### config.mk
export PLATFORM = asap7
export DESIGN_NAME = sign_extend_imm
export DESIGN_NICKNAME = d
export VERILOG_FILES = /design/src/rtl/sign_extend_imm_pkg.sv /design/src/rtl/sign_extend_imm.sv
export SDC_FILE = /design/constraint.sdc
export NUM_CORES = 1
export LEC_CHECK = 0
export BUFFER_PORTS_ARGS = -buffer_cell BUFx4_ASAP7_75t_R
export CORE_MARGIN = 2.5
export CORE_UTILIZATION = 39
export CORNER = BC
export DETAILED_ROUTE_END_ITERATION = 8
export PLACE_DENSITY = 0.76
export SLEW_MARGIN = 20
export SYNTH_ARGS = -nofsm -noshare
export SYNTH_HDL_FRONTEND = slang
export SYNTH_SLANG_ARGS = --single-unit
### constraint.sdc
# times in ps, capacitances in fF
create_clock -name clk -period 100 [get_ports clk]
set_input_delay 20 -clock clk [delete_from_list [all_inputs] [get_ports clk]]
set_output_delay 20 -clock clk [all_outputs]
set_load 5 [all_outputs]
### src/rtl/sign_extend_imm_pkg.sv
// sign_extend_imm_pkg
//   Shared core constants and the immediate extension helper. The decoder and
//   sign_extend_imm both call ext_imm so every immediate in the core is
//   widened by the same rule.
package sign_extend_imm_pkg;

  // Default core word and immediate field widths.
  localparam int INTEGER_WIDTH_DEF = 32;
  localparam int IMM_WIDTH_DEF     = 19;

  // Widest word ext_imm can produce. Callers keep their own widths at or
  // below this value and slice the result down.
  localparam int EXT_MAX_W = 64;

  typedef logic [EXT_MAX_W-1:0] ext_word_t;

  // Widen the low imm_w bits of raw to EXT_MAX_W bits.
  //   zext = 1 : bits at and above imm_w are 0
  //   zext = 0 : bits at and above imm_w copy raw[imm_w-1]
  // imm_w must be in 1..EXT_MAX_W. Callers check this at elaboration.
  function automatic ext_word_t ext_imm(input ext_word_t raw,
                                        input int        imm_w,
                                        input logic      zext);
    ext_word_t res;
    logic      fill;
    fill = zext ? 1'b0 : raw[imm_w-1];
    for (int i = 0; i < EXT_MAX_W; i++)
      res[i] = (i < imm_w) ? raw[i] : fill;
    return res;
  endfunction

endpackage

### src/rtl/sign_extend_imm.sv
// sign_extend_imm
//   Widens an IMM_WIDTH-bit immediate field to INTEGER_WIDTH bits. There are
//   two copies of the result.
//   - out   : combinational sign extension of in. It does not depend on clk,
//             rst_n, in_valid or zero_ext.
//   - out_q : one-cycle registered copy. It is loaded only when in_valid is
//             high. zero_ext selects a zero fill instead of a sign fill.
// Ports
//   clk        rising-edge clock for the register stage
//   rst_n      asynchronous active-low reset. Clears out_q and out_valid.
//   in         raw immediate field (signed)
//   out        combinational sign-extended immediate (signed)
//   in_valid   qualifies in for the register stage
//   zero_ext   register stage only: 1 = zero-extend, 0 = sign-extend
//   out_q      registered extended immediate
//   out_valid  out_q holds a result captured on the previous edge
module sign_extend_imm
  import sign_extend_imm_pkg::*;
#(
  parameter int IMM_WIDTH     = IMM_WIDTH_DEF,
  parameter int INTEGER_WIDTH = INTEGER_WIDTH_DEF
) (
  input  logic                            clk,
  input  logic                            rst_n,
  input  logic signed [IMM_WIDTH-1:0]     in,
  output logic signed [INTEGER_WIDTH-1:0] out,
  input  logic                            in_valid,
  input  logic                            zero_ext,
  output logic        [INTEGER_WIDTH-1:0] out_q,
  output logic                            out_valid
);

  // Reject unusable widths while the design is being elaborated.
  if (IMM_WIDTH < 1 || IMM_WIDTH > INTEGER_WIDTH) begin : g_bad_imm_w
    $fatal(1, "sign_extend_imm: IMM_WIDTH=%0d must be in 1..INTEGER_WIDTH=%0d",
           IMM_WIDTH, INTEGER_WIDTH);
  end
  if (INTEGER_WIDTH > EXT_MAX_W) begin : g_bad_int_w
    $fatal(1, "sign_extend_imm: INTEGER_WIDTH=%0d exceeds %0d",
           INTEGER_WIDTH, EXT_MAX_W);
  end

  // The input is padded with zeros up to the helper's fixed width. Only
  // bits below IMM_WIDTH are read by ext_imm.
  ext_word_t in_wide;
  ext_word_t sext_full;
  ext_word_t rext_full;

  always_comb begin
    in_wide                = '0;
    in_wide[IMM_WIDTH-1:0] = in;
  end

  assign sext_full = ext_imm(in_wide, IMM_WIDTH, 1'b0);
  assign rext_full = ext_imm(in_wide, IMM_WIDTH, zero_ext);

  assign out = sext_full[INTEGER_WIDTH-1:0];

  // Bits above the word width are never used.
  if (INTEGER_WIDTH < EXT_MAX_W) begin : g_unused_hi
    logic unused_hi;
    assign unused_hi = ^{sext_full[EXT_MAX_W-1:INTEGER_WIDTH],
                         rext_full[EXT_MAX_W-1:INTEGER_WIDTH]};
  end

  // Register stage: load on in_valid, otherwise hold.
  // out_valid follows in_valid with a one-cycle delay.
  logic [INTEGER_WIDTH-1:0] out_q_d,     out_q_q;
  logic                     out_valid_d, out_valid_q;

  always_comb begin
    out_q_d     = out_q_q;
    out_valid_d = in_valid;
    if (in_valid)
      out_q_d = rext_full[INTEGER_WIDTH-1:0];
  end

  always_ff @(posedge clk or negedge rst_n) begin
    if (!rst_n) begin
      out_q_q     <= '0;
      out_valid_q <= 1'b0;
    end else begin
      out_q_q     <= out_q_d;
      out_valid_q <= out_valid_d;
    end
  end

  assign out_q     = out_q_q;
  assign out_valid = out_valid_q;

endmodule

==> results of run 1 <==
## worst max-delay path by stage
stage,from,to,cells after the start
finish,out_q[19],out_q[21],2
global route,out_q[19],out_q[31],2
CTS,out_q[19],out_q[30],2
detailed placement,in_valid,out_q[16],5
global placement,out_q[19],out_q[19],2
floorplan,out_q[19],out_q[20],2
## synth_stat cells
cell type,count,share of area
INVx1,23,0.061
BUFx2,46,0.20
BUFx12f,1,0.016
AND3x1,1,0.0053
AND2x2,18,0.096
AO21x2,10,0.062
TIEHIx1,1,0.0027
NAND2x1,1,0.0053
BUFx6f,1,0.0089
OA21x2,1,0.0062
AO21x1,9,0.048
DFFASRHQNx1,21,0.48
## layout make-up
type,instances,area (um2)
Multi-Input combinational cell,40,3.66
Sequential cell,21,7.96
Fill cell,213,13.0
Clock buffer,4,0.292
Tie cell,21,0.919
Tap cell,46,1.34
Timing Repair Buffer,108,11.6
Inverter,23,1.15
## layout by cell type (no fill, tap or decap), drive strengths merged
cell and n:
AND2 18, AND3 1, AO21 19, BUF 112, DFFASRHQN 21, INV 23
NAND2 1, OA21 1, TIEHI 21
## worst max-delay path, stage by stage (launching register included)
cell and delay (ps):
DFFASRHQNx1 48, INVx3 17, BUFx4 26
## power breakdown
group | leakage (uW) | total [uW] | switching [uW] | internal [uW]
Clock | 0.000174 | 146 | 92.9 | 53.6
Combinational | 0.0124 | 436 | 217 | 219
Sequential | 0.00243 | 289 | 12.2 | 277
Total | 0.0150 | 871 | 322 | 549
## metal layers
layer  part of all wire  global-route usage  up-vias
M5                0.069              0.0171        0
M1                    -                   -      494
M6                    0                   0        0
M7                    0                   0        -
M4                 0.17              0.0457       44
M3                 0.44              0.0921      113
M2                 0.32              0.0781      631
## cell families after synthesis
group	share of synthesized area
other cells	0.00266
flops	0.484
buf+inv	0.290
compound gates	0.116
simple gates	0.106
## registers in the layout (all words and copies together) (netlist names)
| name | count |
|---|---|
| out_q | 20 |
| out_valid | 1 |
## through the flow
step           setup WS (ps)  hold slack, ps  utilization  total power (uW)  TNS [ps]
2_1_floorplan          -4.21            3.10            -               543     -50.5
3_3_place_gp           -4.72            29.6        0.609               673     -67.0
3_5_place_dp           -5.79            29.3        0.609               676     -76.1
4_1_cts                -46.7            3.70        0.661               864     -1120
5_1_grt                -51.1            3.04        0.675               898     -1283
6_report               -45.6            4.44        0.675               871     -1121
## what timing repair did
| action | in CTS | in global routing |
|---|---|---|
| resized for setup | 40 | 8 |
| setup buffers | 8 | 5 |
| hold buffers | 3 | 0 |
| endpoints found under the setup margin | 34 | 34 |
| endpoints found under the hold margin | 21 | 0 |
==> flow_summary.toml, run 1 <==
[worst_setup_path]
rrSetupSlack_ps = -16
cp-end-kind = "output port"
worstPathArrival_ps = 126
cp-start-kind = "flop"
r2r_end = "out_q[19]"
worstPathRequired_ps = 80
crit_type = "flop to output port"
worstPathMaxFanout = 14
rr_worst_depth = 4
crit-reg2reg-launch = "out_q[19]"

[outcome]
status = "finished with violations"
violations = "negative setup slack"

[place]
portBuffers = 87
routabilityCongestion = 0.539
dp.final_hpwl_um = 455
placed_cell_area_um2 = 24.3
post-place-cells = 243

[synth]
synth_seq_area_share = 0.484
synth_seq_cells = 21
synth_cells = 133
syn-cell-area_um2 = 16.4
synth_warnings = 1
ys_types = 12
syn_area_per_cell_um2 = 0.124

[layout]
finalNetCount = 241
synthToLayoutAreaGrowth_pct = 63.9
stdcell_count = 263
layout-drive-gt1-share = 0.691
final_cell_area_um2 = 26.9
n_antenna_cell = 0

[detailed_routing]
drt_first_iter_violations = 5
wl_m3_um = 237
vias = 1282
ant_nets = 0
firstDrtPassIters = 2
wl_m4_um = 89
routedLengthm2_um = 170
wl_per_cell_um = 2.03
via_per_inst = 4.87
routed_wirelength_um = 534
drc = 0

[timing]
finalSetupViolations = 38
rsz0062_at_grt = "true"
hold_viol = 0
skew_ps = 0
tightest_slew_ps = 41.8
fin_crit_sh = 1.46
fin_crit_ps = 146
max_slew_margin = 0.869
setup_ws_ps = -45.6
slew_viol_final = 0
fmax_ghz = 6.87

[clock_network]
cts-buffers-inserted = 3
clock_latency_ps = 34
cts_buffer_depth = 2
clockRootBuffer = "BUFx2"
cts_max_level = 1
clk_pin_slew_worst_paths_ps = 25
cts_tree = "built"
cts.sinks = 21

[grt]
grt_usage = 0.0472
overflow = 0
grt_max_degree = 21
grt_pass1_wl_um = 772
grt_pass1_vias = 1304

[worst_hold_path]
hold_path_depth = 2
hp-class = "input port to flop"
min_to = "out_valid"
min_from = "in_valid"

[power]
p_per_area_nw_per_um2 = 32400
p_leak_uw = 0.0150
irDropWorstVdd_mv = 10.5

[die]
die_h_um = 11.5
die_w_um = 11.5
core_um2 = 39.9
ios = 88
initial_core_util = 0.412
die_area_um2 = 132
row_count = 23

[run]
drv_cap = 0
No activity file was read; power rests on OpenSTA's default activity.
==> run 2, diff against run 1 <==
--- a/config.mk
+++ b/config.mk
@@ -6,11 +6,11 @@
 export NUM_CORES = 1
 export LEC_CHECK = 0
 export BUFFER_PORTS_ARGS = -buffer_cell BUFx4_ASAP7_75t_R
-export CORE_MARGIN = 2.5
+export CORE_MARGIN = 1
 export CORE_UTILIZATION = 39
 export CORNER = BC
 export DETAILED_ROUTE_END_ITERATION = 8
-export PLACE_DENSITY = 0.76
+export PLACE_DENSITY = 0.78
 export SLEW_MARGIN = 20
 export SYNTH_ARGS = -nofsm -noshare
 export SYNTH_HDL_FRONTEND = slang
==> flow_summary.toml, run 2 (synthesized netlist as in run 1, its figures left out) <==
[layout]
n_antenna_cell = 0
final_common_cell = "BUFx4"
finalNetCount = 238
synthToLayoutAreaGrowth_pct = 62.8
layout-drive-gt1-share = 0.678
final_cell_mix = "BUFx4 (67), BUFx6f (23), DFFASRHQNx1 (21), TIEHIx1 (21), AND2x2 (18)"
stdcell_count = 260
fillerInstances = 224
largest_reg_flops = 20

[timing]
holdWs_ps = 2.80
fmax_ghz = 6.89
setup_ws_ps = -45.2
skew_ps = 0
tightest_slew_ps = 41.5
finalSetupViolations = 38
tns_ps = -1093
hold_viol = 0
fin_crit_sh = 1.45
max_slew_margin = 0.870
fin_crit_ps = 145
rsz0062_at_grt = "true"
slew_viol_final = 0

[detailed_routing]
drt_first_iter_violations = 14
drc = 0
firstDrtPassIters = 4
vias = 1264
wl_m4_um = 51
wl_m3_um = 169
via_per_inst = 4.86
ant_nets = 0
routed_wirelength_um = 370
routedLengthm2_um = 104
wl_per_cell_um = 1.42

[power]
power_uw = 861
irDropWorstVdd_mv = 10.3
p_per_area_nw_per_um2 = 32200
p_leak_uw = 0.0149

[die]
row_count = 23
die_area_um2 = 72.1
initial_core_util = 0.412
die_w_um = 8.49
ios = 88
core_um2 = 39.9
die_h_um = 8.49

[place]
dp.final_hpwl_um = 293
routabilityCongestion = 0.490
post-place-cells = 243
portBuffers = 87

[clock_network]
cts_tree = "built"
clk_pin_slew_worst_paths_ps = 25
clock_latency_ps = 34
cts.sinks = 21
cts_buffer_depth = 2
cts_max_level = 1
cts-buffers-inserted = 3
clockRootBuffer = "BUFx2"

[worst_setup_path]
worstPathArrival_ps = 125
cp-end-kind = "output port"
worstPathMaxFanout = 14
worstPathRequired_ps = 80
cp-start-kind = "flop"
crit_type = "flop to output port"

[outcome]
violations = "negative setup slack"
status = "finished with violations"

[grt]
grt_pass1_vias = 1249
grt_usage = 0.0641
grt_max_degree = 17
grt_pass1_wl_um = 558
overflow = 0

[run]
drv_cap = 0

[worst_hold_path]
hp-class = "input port to flop"
run 2: cell types whose count changed in the layout (fill, tap and decap cells not counted), sizes merged:
cell / previous run / this run
BUF: 112 / 109
run 2: power by group:
| part | internal (uW) | total (uW) | leakage (uW) | switching (uW) |
|---|---|---|---|---|
| logic | 215 | 426 | 0.0123 | 211 |
| registers | 277 | 288 | 0.00243 | 11.1 |
| clock network | 53.6 | 148 | 0.000174 | 94.0 |
run 2: per-stage QoR:
step / util / instance area [um2] / setup WS (ps)
after global routing: 0.670 / 26.8 / -51.1
after global placement: 0.612 / 24.4 / -3.58
after detailed placement: 0.612 / 24.4 / -4.37
final: 0.670 / 26.8 / -45.2
after floorplan: - / 17.5 / -4.21
after CTS: 0.658 / 26.2 / -45.9
run 2: worst paths after layout:
path	from	end	slack, ps	depth (start not counted)
worst min-delay path	in[16]	out_q[16]	3	2
min in group asynchronous	rst_n	out_q[6]	5	3
worst max-delay path	out_q[19]	out_q[20]	-45	2
worst min register to register	out_q[4]	out_q[4]	50	2
worst max register to register	out_q[16]	out_q[16]	-7	4
max in group asynchronous	rst_n	out_q[15]	55	4
run 2: routing by layer:
layer	global-route usage	part of all wire
M7	0	0
M2	0.109	0.28
M3	0.124	0.46
M5	0.0513	0.12
M6	0	0
M4	0.0339	0.14
run 2: timing repair:
item,CTS,global route
pin swaps,0,0
hold buffers,3,0
endpoints found under the setup margin,34,34
setup buffers,5,5
endpoints found under the hold margin,21,0
resized for setup,41,5
run 2: cell type report:
cell class	count	area (um2)	share of cell area
Clock buffer	4	0.292	0.0109
Sequential cell	21	7.96	0.298
Tap cell	46	1.34	0.0501
Timing Repair Buffer	105	11.5	0.428
Multi-Input combinational cell	40	3.66	0.137
Inverter	23	1.12	0.0420
Tie cell	21	0.919	0.0343
run 2: critical path: stages (launching register included):
cell,delay [ps]
DFFASRHQNx1,48
INVx3,16
BUFx4,25
==> run 3, diff against run 2 <==
--- a/config.mk
+++ b/config.mk
@@ -5,7 +5,7 @@
 export SDC_FILE = /design/constraint.sdc
 export NUM_CORES = 1
 export LEC_CHECK = 0
-export BUFFER_PORTS_ARGS = -buffer_cell BUFx4_ASAP7_75t_R
+export BUFFER_PORTS_ARGS = -buffer_cell BUFx2_ASAP7_75t_R
 export CORE_MARGIN = 1
 export CORE_UTILIZATION = 39
 export CORNER = BC
==> constraint.sdc (replaced) <==
# times in ps, capacitances in fF
create_clock -name clk -period 120 [get_ports clk]
set_input_delay 24 -clock clk [delete_from_list [all_inputs] [get_ports clk]]
set_output_delay 24 -clock clk [all_outputs]
set_load 5 [all_outputs]
==> flow_summary.toml, run 3 (synthesized netlist as in run 1, its figures left out) <==
[outcome]
status = "finished with violations"
violations = "negative setup slack"

[die]
ios = 88
die_w_um = 8.49
initial_core_util = 0.412
die_h_um = 8.49
core_um2 = 39.9
row_count = 23
die_area_um2 = 72.1

[clock_network]
cts_tree = "built"
clock_latency_ps = 34
clk_pin_slew_worst_paths_ps = 25
cts-buffers-inserted = 3
clockRootBuffer = "BUFx2"
cts.sinks = 21
cts_buffer_depth = 2
cts_max_level = 1

[timing]
setup_ws_ps = -27.1
fin_crit_ps = 147
rsz0062_at_grt = "true"
finalSetupViolations = 33
skew_ps = 0
fmax_ghz = 6.80
fin_crit_sh = 1.23
max_slew_margin = 0.793
hold_viol = 0
tns_ps = -517
holdWs_ps = 2.94
tightest_slew_ps = 66.3
slew_viol_final = 0

[detailed_routing]
wl_m3_um = 171
via_per_inst = 4.98
routedLengthm2_um = 119
drt_first_iter_violations = 6
wl_m4_um = 43
vias = 1310
wl_per_cell_um = 1.44
firstDrtPassIters = 2
drc = 0
routed_wirelength_um = 378
ant_nets = 0

[layout]
stdcell_count = 263
largest_reg_flops = 20
synthToLayoutAreaGrowth_pct = 45.4
layout-drive-gt1-share = 0.654
final_common_cell = "BUFx2"
final_cell_mix = "BUFx2 (59), BUFx3 (50), INVx1 (22), DFFASRHQNx1 (21), TIEHIx1 (21)"
seq_area_um2 = 7.96
fillerInstances = 239
multiInputGateArea_um2 = 3.66
n_antenna_cell = 0
finalNetCount = 241

[worst_setup_path]
cp-start-kind = "flop"
worstPathMaxFanout = 7
worstPathRequired_ps = 96
crit_type = "flop to output port"
cp-end-kind = "output port"
worstPathArrival_ps = 123

[place]
routabilityCongestion = 0.478
post-place-cells = 241
portBuffers = 87
dp.final_hpwl_um = 284

[power]
irDropWorstVdd_mv = 9.00
p_leak_uw = 0.0118
p_per_area_nw_per_um2 = 27900

[grt]
grt_usage = 0.0652
grt_pass1_vias = 1378
grt_max_degree = 22
grt_pass1_wl_um = 581
overflow = 0

[worst_hold_path]
hp-class = "input port to flop"

[run]
drv_cap = 0
==> run 3: worst paths after layout <==
path                       slack (ps)       from  cells past startpoint        end
max in group asynchronous          99      rst_n                      2  out_q[19]
min in group asynchronous           7      rst_n                      2   out_q[0]
max                               -27  out_q[19]                      2  out_q[24]
min                                 3     in[16]                      2  out_q[16]
max reg2reg                        11  out_q[19]                      3  out_q[19]
min reg2reg                        49   out_q[1]                      2   out_q[1]
==> run 3: critical path, stage by stage (launching register included) <==
cell	delay (ps)
DFFASRHQNx1	51
INVx2	17
BUFx3	20
==> run 3: power by group <==
group	internal (uW)	switching, uW	total (uW)
clock	44.7	77.8	123
sequential	231	8.10	239
combinational	133	173	306
total	409	259	667
==> run 3: layout make-up <==
cell class / count / area share
clock buffer: 4 / 0.0122
inverter: 23 / 0.0427
multi-input combinational: 40 / 0.153
sequential: 21 / 0.333
tap: 46 / 0.0561
tie: 21 / 0.0384
timing repair buffer: 107 / 0.362
timing repair inverter: 1 / 0.00244
==> run 3: routing by layer <==
layer / track usage / vias up / part of all wire
M3: 0.134 / 110 / 0.45
M7: 0 / - / 0
M6: 0 / 0 / 0
M4: 0.0334 / 48 / 0.11
M1: - / 494 / -
M5: 0.0450 / 0 / 0.12
M2: 0.109 / 658 / 0.31
==> run 3: metrics by stage <==
stage          power, uW  setup slack [ps]   util  cell area [um2]
3_3_place_gp         506              13.3  0.540             21.6
6_report             667             -27.1  0.599             23.9
4_1_cts              662             -27.7  0.585             23.3
2_1_floorplan        447              7.42      -             17.3
5_1_grt              687             -32.0  0.599             23.9
3_5_place_dp         507              12.9  0.540             21.6
==> run 3: what timing repair did <==
| action | 4_1_cts | 5_1_grt |
|---|---|---|
| hold buffers | 1 | 0 |
| setup endpoints to repair | 33 | 33 |
| gates cloned | 1 | 0 |
| setup buffers | 10 | 6 |
| endpoints found under the hold margin | 21 | 0 |
| gates resized for setup | 34 | 1 |
